### src/rtl/pipelined_cla_adder.sv
// rtl/pipelined_cla_adder.sv - pipelined segmented carry-look-ahead add/sub with valid/ready backpressure
// One SEG_W-bit CLA per stage; carries, partial sums and unconsumed operand bits travel in stage flops.
module pipelined_cla_adder #(
  parameter int WIDTH = 16,
  parameter int SEG_W = 4
) (
  input  logic             clk,
  input  logic             rst_n,
  input  logic             in_valid,
  output logic             in_ready,
  input  logic [WIDTH-1:0] a,
  input  logic [WIDTH-1:0] b,
  input  logic             cin,
  input  logic             sub,
  output logic             out_valid,
  input  logic             out_ready,
  output logic [WIDTH-1:0] sum,
  output logic             cout,
  output logic             ovf,
  output logic             zero
);

  localparam int NSEG = WIDTH / SEG_W;

  logic [WIDTH-1:0] b_eff;
  logic             c_first;
  logic             ovf_q, zero_q;

  assign b_eff   = sub ? ~b : b;
  assign c_first = sub | cin;

  // Every carry is a flat sum-of-products of g/p and the segment carry-in.
  function automatic logic [SEG_W:0] cla_carry(input logic [SEG_W-1:0] x,
                                                input logic [SEG_W-1:0] y,
                                                input logic             c0);
    logic [SEG_W-1:0] g, p;
    logic [SEG_W:0]   c;
    logic             term;
    g    = x & y;
    p    = x ^ y;
    c    = '0;
    c[0] = c0;
    for (int i = 1; i <= SEG_W; i++) begin
      c[i] = c0;
      for (int j = 0; j < i; j++) c[i] = c[i] & p[j];
      for (int j = 0; j < i; j++) begin
        term = g[j];
        for (int m = j + 1; m < i; m++) term = term & p[m];
        c[i] = c[i] | term;
      end
    end
    return c;
  endfunction

  for (genvar k = 0; k < NSEG; k++) begin : g_stage
    localparam int UPW = WIDTH - (k + 1) * SEG_W;

    logic                   v_q, c_q, rdy, src_v, src_c;
    logic [SEG_W-1:0]       seg_a, seg_b, seg_s;
    logic [SEG_W:0]         seg_c;
    logic [(k+1)*SEG_W-1:0] acc_d, acc_q;

    if (k == 0) begin : g_src
      assign src_v = in_valid;
      assign src_c = c_first;
      assign seg_a = a[SEG_W-1:0];
      assign seg_b = b_eff[SEG_W-1:0];
      assign acc_d = seg_s;
    end else begin : g_src
      assign src_v = g_stage[k-1].v_q;
      assign src_c = g_stage[k-1].c_q;
      assign seg_a = g_stage[k-1].g_up.upa_q[SEG_W-1:0];
      assign seg_b = g_stage[k-1].g_up.upb_q[SEG_W-1:0];
      assign acc_d = {seg_s, g_stage[k-1].acc_q};
    end

    if (k == NSEG - 1) begin : g_rdy
      assign rdy = !v_q || out_ready;
    end else begin : g_rdy
      assign rdy = !v_q || g_stage[k+1].rdy;
    end

    assign seg_c = cla_carry(seg_a, seg_b, src_c);
    assign seg_s = seg_a ^ seg_b ^ seg_c[SEG_W-1:0];

    always_ff @(posedge clk or negedge rst_n) begin
      if (!rst_n) begin
        v_q   <= 1'b0;
        c_q   <= 1'b0;
        acc_q <= '0;
      end else if (rdy) begin
        v_q <= src_v;
        if (src_v) begin
          c_q   <= seg_c[SEG_W];
          acc_q <= acc_d;
        end
      end
    end

    if (UPW > 0) begin : g_up
      logic [UPW-1:0] upa_d, upb_d, upa_q, upb_q;
      if (k == 0) begin : g_d
        assign upa_d = a[WIDTH-1:SEG_W];
        assign upb_d = b_eff[WIDTH-1:SEG_W];
      end else begin : g_d
        assign upa_d = g_stage[k-1].g_up.upa_q[WIDTH-k*SEG_W-1:SEG_W];
        assign upb_d = g_stage[k-1].g_up.upb_q[WIDTH-k*SEG_W-1:SEG_W];
      end
      always_ff @(posedge clk or negedge rst_n) begin
        if (!rst_n) begin
          upa_q <= '0;
          upb_q <= '0;
        end else if (rdy && src_v) begin
          upa_q <= upa_d;
          upb_q <= upb_d;
        end
      end
    end

    // Flags are resolved when the MSB segment is captured so they leave straight from flops.
    if (k == NSEG - 1) begin : g_flags
      always_ff @(posedge clk or negedge rst_n) begin
        if (!rst_n) begin
          ovf_q  <= 1'b0;
          zero_q <= 1'b0;
        end else if (rdy && src_v) begin
          ovf_q  <= seg_c[SEG_W] ^ seg_c[SEG_W-1];
          zero_q <= (acc_d == '0);
        end
      end
    end
  end

  assign in_ready  = g_stage[0].rdy;
  assign out_valid = g_stage[NSEG-1].v_q;
  assign sum       = g_stage[NSEG-1].acc_q;
  assign cout      = g_stage[NSEG-1].c_q;
  assign ovf       = ovf_q;
  assign zero      = zero_q;

endmodule
### config.mk
export PLATFORM = asap7
export DESIGN_NAME = pipelined_cla_adder
export DESIGN_NICKNAME = d
export VERILOG_FILES = /design/src/rtl/pipelined_cla_adder.sv
export SDC_FILE = /design/constraint.sdc
export NUM_CORES = 1
export LEC_CHECK = 0
export ABC_AREA = 1
export BUFFER_PORTS_ARGS = -buffer_cell BUFx2_ASAP7_75t_R
export CORE_UTILIZATION = 55
export CORNER = WC
export CTS_BUF_LIST = BUFx8_ASAP7_75t_R
export DETAILED_ROUTE_END_ITERATION = 7
export HOLD_SLACK_MARGIN = 6.0
export PLACE_DENSITY = 0.77
export SYNTH_ARGS = -nofsm -noshare
export SYNTH_HDL_FRONTEND = slang
export SYNTH_SLANG_ARGS = --single-unit
### constraint.sdc
# times in ps, capacitances in fF
create_clock -name clk -period 1136 [get_ports clk]
set_input_delay 56.8 -clock clk [delete_from_list [all_inputs] [get_ports clk]]
set_output_delay 56.8 -clock clk [all_outputs]
set_load 2 [all_outputs]
==> metrics, run 1 <==
run status=complete, no violations; cell mode on critical path=BUFx2; Max FO, Critical Path=27; Global Route Usage Sum=~7.5%; final worst slack=roughly 550 ps; CTS clock-pin slew for the worst setup and hold paths=26 ps; Reg2Reg Depth=6; R2R Path End=g_stage[1].acc_q[6]$_DFFE_PN0P_; Synth Warn #=1; endpoints failing setup=0; Syn Inst Count=503; Hold Path Sink=g_stage[0].g_up.upa_q[0]$_DFFE_PN0P_; row count=42; # nets final=roughly 710; Avg Inst Size Synth=0.149 µm²; power per cell area=between 3000 and 4000 mW/mm²; vias in the first global route=4004; Finished Core Util=65.4%; DR top layer=M5; Non-Filler Instances=744; via count=about 4200; area grow syn2layout=15.0%; Critical Path Start Type=register; Post-CTS Setup Bufs=0; Fillers=685; GR Overflow Total=0; Antenna Nets Post-Route=0; share of cells above drive strength 1=between 15 and 20%; Cell Area, Synth=between 70 and 80 µm²; Slowest-stage cell, CP=DFFASRHQNx1; critical path's largest stage delay=about 130 ps; Critical Path AT=530 ps; R2R Path Start=g_stage[2].v_q$_DFFE_PN0P_; share of the synthesized area in the top cell type=49.6%; Synth area leader=DFFASRHQNx1; Ant. Diodes=0; Setup CP Type=register to output port; reg2reg setup slack=565 ps; hold depth=3; achievable frequency=approximately 1700 MHz; leakage=about 0.68 µW; worst IR drop on VDD=1.47 mV; CTS tree=done; CP endpoint kind=output port; Root Buffer=BUFx8; Hold Crit Class=input port to register; sequential fraction of the synthesis area=~50%; dpl cells=around 720; Port Buf Inserts=58; final hold violation count=0; max_cap viols=0; Post-CTS Resized=0; WL M4=just over 80 µm; hold path start=a[4]; DPL Wire Length=between 700 and 800 µm; cts bufs inserted=9; Multi-input gate area=approximately 30 µm²; M2 WL=a little over 400 µm; drt first pass iters=3; first-pass GRT wire length=between 1500 and 2000 µm; # DRC=0; RSZ-0062 raised after global routing=false; WP data required=1079 ps; hold_buf cts=1; FF/Latch Area=between 30 and 40 µm²; number of vias per cell=roughly 5.6; core area=132 µm²; Setup Skew=between 4 and 5 ps; Synth Register Bits=98; Slew headroom=a little over a fifth; Die ar.=187 µm²; Final period util=51.7%; worst skew pair latency=around 77 ps; Tightest Pin Transition=around 250 ps; GP Congestion=around 0.52; initial drt markers=93; largest net degree at the start of global routing=between 70 and 80; Die X=about 14 µm; Routed wire per std cell=approximately 1.4 µm; CP Cell Sequence=NOR3x2, NAND3x1, BUFx2, BUFx2; Num Clock Sinks=a little under 100; setup TNS=0 ps; count of different cell masters after synthesis=28; M3 WL=503 µm; pre-CTS setup slack=roughly 570 ps; final slew viol count=0; # H-tree levels=3; post-layout minimum cycle time=around 600 ps; Starting Density=approximately 57%; Area contributors post-synth=DFFASRHQNx1, NOR2x1, INVx1; Clock Path Buffers=2; Post-Route WL=around 1000 µm; Ports=59; die height=roughly 14 µm
-- cell usage in the layout, fill, tap and decap left out, drive strengths merged, types with 2 or more instances in the layout --
master and count:
NAND2 36, TIEHI 98, AO21 35, NAND3 2, NOR2 97, XOR2 16, AOI21 29, INV 110
OR3 3, BUF 78, OA21 2, OAI21 31, DFFASRHQN 98, FA 16, AND2 4
-- flip-flops by register name, summed over array words and instances (netlist names) --
signal,count
out_valid,1
g_stage.acc_q,24
g_stage.g_up.upb_q,24
sum,16
ovf,1
g_stage.g_up.upa_q,24
g_stage.v_q,3
g_stage.c_q,3
cout,1
zero,1
-- worst max-delay path: cells and delay by family, from the launching register on --
kind | cells | cell delay, ps
and+or+nand+nor | 2 | 112
buffers and inverters | 2 | 196
DFF | 1 | 135
-- worst max-delay path by stage --
stage | startpoint | to | depth (start not counted)
finish | g_stage[2].v_q$_DFFE_PN0P_ | in_ready | 4
global route | g_stage[2].v_q$_DFFE_PN0P_ | in_ready | 4
CTS | g_stage[2].v_q$_DFFE_PN0P_ | in_ready | 4
detailed placement | g_stage[2].v_q$_DFFE_PN0P_ | g_stage[1].acc_q[6]$_DFFE_PN0P_ | 6
global placement | g_stage[2].v_q$_DFFE_PN0P_ | g_stage[1].acc_q[1]$_DFFE_PN0P_ | 6
floorplan | g_stage[2].g_up.upa_q[0]$_DFFE_PN0P_ | zero$_DFFE_PN0P_ | 12
-- synth_stat cells (all sizes together) --
master,count
INV,104
DFFASRHQN,98
NOR2,97
NAND2,36
AO21,35
OAI21,31
AOI21,29
BUF,24
FA,16
XOR2,16
AND2,4
OR3,3
NAND3,2
OA21,2
AND3,1
NOR3,1
OR2,1
OR4,1
TIEHI,1
XNOR2,1
-- metal layers --
metal / global-route usage [%] / vias to the layer above
M7: 0 / -
M6: 0 / 0
M5: 2.77 / 0
M4: 2.44 / 33
M3: 14.3 / 161
M2: 17.7 / 2314
M1: - / 1661
-- area by class of cell --
cell class                      instances  share of cell area, %
Multi-Input combinational cell        276                   35.4
Clock inverter                          6                  0.457
Sequential cell                        98                   43.1
Tap cell                               84                   2.84
Inverter                              104                   5.36
Tie cell                               98                   4.97
Timing Repair Buffer                   68                   5.79
Clock buffer                           10                   2.03
-- per-stage QoR --
stage	hold WS (ps)	instance area, µm²	power (µW)
2_1_floorplan	28.6	79.2	252
3_3_place_gp	81.4	83.7	269
3_5_place_dp	81.9	83.7	272
4_1_cts	6.55	85.9	322
5_1_grt	6.72	86.2	334
6_report	8.07	86.2	320
-- report_power, final --
part | total (µW) | switching [µW] | internal, µW | leakage, µW
clock network | 50.8 | 26.1 | 24.7 | 0.0383
registers | 134 | 16.5 | 117 | 0.239
logic | 135 | 75.9 | 59.0 | 0.402
-- logic make-up (layout without fill, tap and decap cells) --
logic type	after synthesis	after routing	share of synthesized area, %
simple gates	146	146	19.1
buf+inv	128	188	9.61
flops	98	98	49.6
compound gates	97	97	13.7
xor+xnor	17	17	3.64
fa+ha+maj	16	16	4.36
other cells	1	98	0.0584
Note: power is estimated with default switching activity, not from simulation.
==> inputs of run 2 (changes only) <==
Settings changed: ABC_AREA 1 to 0.
Clock period 1136 ps to 560 ps, I/O delays scaled along.
==> metrics, run 2 <==
core area=125 µm² (was 132 µm²); Synth Register Bits=98 (unchanged); Setup CP Type=register to register (was register to output port); Commonest cells post-synth=DFFASRHQNx1, AOI21x1, INVx1 (was INVx1, DFFASRHQNx1, NOR2x1); initial drt markers=143 (was 93); worst IR drop on VDD=4.75 mV (was 1.47 mV); GP Congestion=0.528 (was 0.524); Finished Core Util=66.4% (was 65.4%); Largest regs=g_stage.acc_q: 24 flops, g_stage.g_up.upa_q: 24 flops, g_stage.g_up.upb_q: 24 flops (unchanged); power per cell area=6710 mW/mm² (was 3710 mW/mm²); max_cap viols=0 (unchanged); Antenna Nets Post-Route=0 (unchanged); share of the synthesized area in the top cell type=52.4% (was 49.6%); drt first pass iters=3 (unchanged); # H-tree levels=3 (unchanged); WP data required=611 ps (was 1079 ps); R2R Path Start=g_stage[2].g_up.upa_q[0]$_DFFE_PN0P_ (was g_stage[2].v_q$_DFFE_PN0P_); Synth Warn #=1 (unchanged); Area contributors post-synth=DFFASRHQNx1, AOI21x1, AND3x1 (was DFFASRHQNx1, NOR2x1, INVx1); CP endpoint kind=register (was output port); GR Overflow Total=0 (unchanged); # nets final=655 (was 709); largest net degree at the start of global routing=72 (was 71); Synth async-reset ratio=100% (unchanged); Slew headroom=17.4% (was 21.6%); Setup Skew=4.85 ps (was 4.36 ps); row count=41 (was 42); hold depth=3 (unchanged); worst skew pair latency=77 ps (about the same); cts bufs inserted=9 (unchanged); count leader, synth=DFFASRHQNx1 (was INVx1); CTS tree=done (unchanged); Cell Area, Synth=70.9 µm² (was 74.9 µm²); run status=complete, no violations (unchanged); post-layout minimum cycle time=approximately 530 ps; RSZ-0062 raised after global routing=false (unchanged); Die X=13.4 µm (was 13.7 µm); Global Route Usage Sum=7.97% (was 7.51%); # DRC=0 (unchanged); Ant. Diodes=0 (unchanged); crit path launch=g_stage[2].g_up.upa_q[0]$_DFFE_PN0P_ (was g_stage[2].v_q$_DFFE_PN0P_); DPL Wire Length=801 µm (was 793 µm); vias in the first global route=4049 (was 4004); Die ar.=178 µm² (was 187 µm²); Starting Density=56.7% (was 56.9%); CTS clock-pin slew for the worst setup and hold paths=27 ps (was 26 ps); hold path start=b[6] (was a[4]); commonest cells after routing, fill and taps aside=DFFASRHQNx1, TIEHIx1, BUFx2 (was INVx1, DFFASRHQNx1, TIEHIx1); Critical Path AT=583 ps (was 530 ps); Num Clock Sinks=98 (unchanged); Root Buffer=BUFx8 (unchanged); share of cells above drive strength 1=26.2% (was 19.5%); endpoints failing setup=0 (unchanged); setup TNS=0 ps (unchanged); count of different cell masters after synthesis=28 (unchanged); number of vias per cell=6.27 (was 5.60); Post-Route WL=1090 µm (was 1030 µm); Avg Inst Size Synth=0.164 µm² (was 0.149 µm²); Synth area leader=DFFASRHQNx1 (unchanged); Port Buf Inserts=58 (unchanged); Ports=59 (unchanged); die height=13.4 µm (was 13.7 µm); Clock Path Buffers=2 (unchanged); Tightest Pin Transition=264 ps (was 251 ps); WHS=17.8 ps (was 8.07 ps); final hold violation count=0 (unchanged); Fillers=620 (was 685); Reg2Reg Depth=10 (was 6); Syn Inst Count=432 (was 503); area grow syn2layout=17.1% (was 15.0%); achievable frequency=roughly 1900 MHz; Hold Crit Class=input port to register (unchanged); first-pass GRT wire length=1910 µm (was 1820 µm); Final period util=a little over nine tenths; sequential fraction of the synthesis area=52.4% (was 49.6%); Max FO, Critical Path=2 (was 27); Routed wire per std cell=1.58 µm (was 1.38 µm); Critical Path Start Type=register (unchanged); Primary FF master, synth=DFFASRHQNx1 (unchanged); via count=4313 (was 4169); final slew viol count=0 (unchanged); leakage=0.672 µW (was 0.680 µW)
-- run 2: cells by family after synthesis --
family | Yosys count | synth area share (%)
buffers and inverters | 94 | 8.91
AO/OA/AOI/OAI | 126 | 19.8
XOR/XNOR | 17 | 3.85
flip-flops | 98 | 52.4
other | 1 | 0.0617
AND/OR/NAND/NOR | 80 | 10.4
adder cells (fa/ha/maj) | 16 | 4.61
-- run 2: critical path: stages, from the launching register on --
cell and delay (ps):
DFFASRHQNx1 95, INVx1 28, FAx1 40, INVx1 28, FAx1 34, INVx1 27
FAx1 46, INVx1 34, FAx1 71, AND5x1 72, AO31x2 33
-- run 2: per-layer routing --
metal	track usage (%)	up-vias	routed length [µm]
M4	2.35	26	98
M1	-	1618	-
M5	2.81	0	33
M3	15.9	246	543
M2	18.3	2423	409
M6	0	0	0
M7	0	-	0
-- run 2: area by class of cell --
type	instances	area, µm²	area share [%]
clock buffer	10	1.75	2.11
inverter	63	2.76	3.32
timing repair buffer	92	6.79	8.19
clock inverter	6	0.496	0.597
tie	98	4.29	5.17
tap	82	2.39	2.88
multi-input combinational	239	27.4	33.0
sequential	98	37.1	44.8
-- run 2: worst paths after layout --
check | endpoint | slack (ps)
max reg2reg | zero$_DFFE_PN0P_ | 29
max | zero$_DFFE_PN0P_ | 29
min in group asynchronous | sum[9]$_DFFE_PN0P_ | 20
max in group asynchronous | g_stage[2].g_up.upa_q[2]$_DFFE_PN0P_ | 379
min | g_stage[0].g_up.upb_q[2]$_DFFE_PN0P_ | 18
min reg2reg | g_stage[0].g_up.upb_q[11]$_DFFE_PN0P_ | 83
-- run 2: through the flow --
stage	cell area, µm²	power, µW	instances	setup slack (ps)
3_3_place_gp	79.0	448	648	25.2
6_report	83.0	557	688	28.9
5_1_grt	83.0	580	688	12.0
3_5_place_dp	79.0	453	648	8.40
2_1_floorplan	75.1	420	529	38.2
4_1_cts	82.8	559	685	8.82
-- run 2: report_power, final --
group | internal [µW] | leakage (µW) | switching (µW)
logic | 87.3 | 0.372 | 97.3
registers | 227 | 0.260 | 37.9
clock network | 51.4 | 0.0408 | 55.2
-- run 2: repair_timing --
item | 4_1_cts | 5_1_grt
setup buffers | 0 | 1
setup endpoints to repair | 0 | 1
hold endpoints to repair | 13 | 2
resized for setup | 0 | 0
hold buffers | 21 | 2
==> inputs of run 3 (changes only) <==
Settings changed: CORE_ASPECT_RATIO set to 0.9.
==> metrics, run 3 (same netlist as run 2, synthesis figures left out) <==
Routed wire per std cell=1.60 µm (was 1.58 µm); Root Buffer=BUFx8 (unchanged); endpoints failing setup=0 (unchanged); FF/Latch Area=37.1 µm² (unchanged); Critical Path AT=575 ps (was 583 ps); Non-Filler Instances=685 (was 688); pre-CTS setup slack=7.61 ps (was 8.40 ps); first-pass GRT wire length=1910 µm (about the same); Final period util=93.8% (was 94.8%); area grow syn2layout=17.0% (was 17.1%); Port Buf Inserts=58 (unchanged); WP data required=610 ps (was 611 ps); Critical Path Start Type=register (unchanged); largest net degree at the start of global routing=56 (was 72); Post-CTS Resized=0 (unchanged); worst skew pair latency=79 ps (was 77 ps); Post-Route WL=1100 µm (was 1090 µm); Setup CP Type=register to register (unchanged); cts bufs inserted=9 (unchanged); drt first pass iters=4 (was 3); Max FO, Critical Path=2 (unchanged); setup TNS=0 ps (unchanged); Antenna Nets Post-Route=0 (unchanged); Slew headroom=31.0% (was 17.4%); via count=4325 (was 4313); M2 WL=427 µm (was 409 µm); Multi-input gate area=27.4 µm² (unchanged); run status=complete, no violations (unchanged); Num Clock Sinks=98 (unchanged); initial drt markers=93 (was 143); vias in the first global route=4131 (was 4049); RSZ-0062 raised after global routing=false (unchanged); row count=39 (was 41); Comb power frac=33.1% (was 33.2%); GR Overflow Total=0 (unchanged); number of vias per cell=6.31 (was 6.27); Die ar.=178 µm² (about the same); final hold violation count=0 (unchanged); Largest regs=g_stage.acc_q: 24 flops, g_stage.g_up.upa_q: 24 flops, g_stage.g_up.upb_q: 24 flops (unchanged); power per cell area=6750 mW/mm² (was 6710 mW/mm²); leakage=0.673 µW (was 0.672 µW); final slew viol count=0 (unchanged); CTS clock-pin slew for the worst setup and hold paths=28 ps (was 27 ps); post-layout minimum cycle time=525 ps (was 531 ps); NetSw=193 µW (was 190 µW); final worst slack=34.5 ps (was 28.9 ps); dpl cells=644 (was 648); # H-tree levels=3 (unchanged); Hold Crit Class=input port to asynchronous set/reset pin (was input port to register); M3 WL=526 µm (was 543 µm); CP endpoint kind=register (unchanged); DPL Wire Length=815 µm (was 801 µm); Global Route Usage Sum=8.08% (was 7.97%); switching share of power=34.4% (was 34.2%); Starting Density=56.4% (was 56.7%); Clock Path Buffers=2 (unchanged); # nets final=656 (was 655); Fillers=634 (was 620); Ant. Diodes=0 (unchanged); commonest cells after routing, fill and taps aside=DFFASRHQNx1, TIEHIx1, BUFx2 (unchanged); max_cap viols=0 (unchanged); clock share of power=19.3% (was 19.1%); die height=12.8 µm (was 13.4 µm); Ports=59 (unchanged); GP Congestion=0.532 (was 0.528); Pint=367 µW (was 366 µW); Setup Skew=5.02 ps (was 4.85 ps); WL M4=113 µm (was 98 µm); Total Power=560 µW (was 557 µW); part of the power in registers=47.6% (was 47.7%); share of cells above drive strength 1=26.4% (was 26.2%); Die X=14.0 µm (was 13.4 µm); CTS tree=done (unchanged); # DRC=0 (unchanged); achievable frequency=1900 MHz (was 1880 MHz); worst IR drop on VDD=2.15 mV (was 4.75 mV); core area=126 µm² (was 125 µm²); Tightest Pin Transition=221 ps (was 264 ps)
-- run 3: worst max-delay path: stages, from the launching register on --
cell	delay, ps
DFFASRHQNx1	95
INVx1	27
FAx1	35
INVx1	26
FAx1	33
INVx1	28
FAx1	42
INVx1	31
FAx1	71
AND5x1	73
AO31x2	33
-- run 3: power by group through the flow --
stage | combinational [µW] | clock, µW | sequential (µW)
detailed placement | 182 | 0 | 271
floorplan | 156 | 0 | 264
global route | 198 | 114 | 270
global placement | 179 | 0 | 269
CTS | 184 | 109 | 267
finish | 186 | 108 | 266
-- run 3: final cells by class --
type,instances,share of cell area [%]
tap,78,2.74
sequential,98,44.8
clock buffer,10,2.11
timing repair buffer,93,8.26
inverter,63,3.32
clock inverter,6,0.598
multi-input combinational,239,33.0
tie,98,5.17
-- run 3: per-stage QoR --
step                hold slack (ps)  util [%]  area [µm²]
floorplan                    -0.248         -        75.1
global placement               58.8      62.7        78.8
detailed placement             59.4      62.7        78.8
CTS                            6.49      65.8        82.7
global route                   11.3      66.0        82.9
finish                         2.22      66.0        82.9
-- run 3: timing repair --
action                                  in CTS  in global routing
endpoints found under the hold margin       67                  1
hold buffers                                22                  1
setup buffers                                0                  2
endpoints found under the setup margin       0                  1
-- run 3: metal layers --
metal  GRT usage (%)  share of wire [%]
M3              15.3                 48
M7                 0                  0
M6                 0                  0
M2              19.3                 39
M4              2.85                 10
M5              2.77                2.6
-- run 3: path summary, 6_finish.rpt --
check | start | to | slack [ps] | cells past startpoint
setup / recovery | g_stage[2].c_q$_DFFE_PN0P_ | zero$_DFFE_PN0P_ | 35 | 10
hold / removal | rst_n | sum[11]$_DFFE_PN0P_ | 2 | 2
setup reg to reg | g_stage[2].c_q$_DFFE_PN0P_ | zero$_DFFE_PN0P_ | 35 | 10
hold reg to reg | g_stage[0].g_up.upb_q[5]$_DFFE_PN0P_ | g_stage[0].g_up.upb_q[5]$_DFFE_PN0P_ | 84 | 1
max in group asynchronous | rst_n | g_stage[1].acc_q[0]$_DFFE_PN0P_ | 390 | 3
min in group clk | b[5] | g_stage[0].g_up.upb_q[1]$_DFFE_PN0P_ | 16 | 3
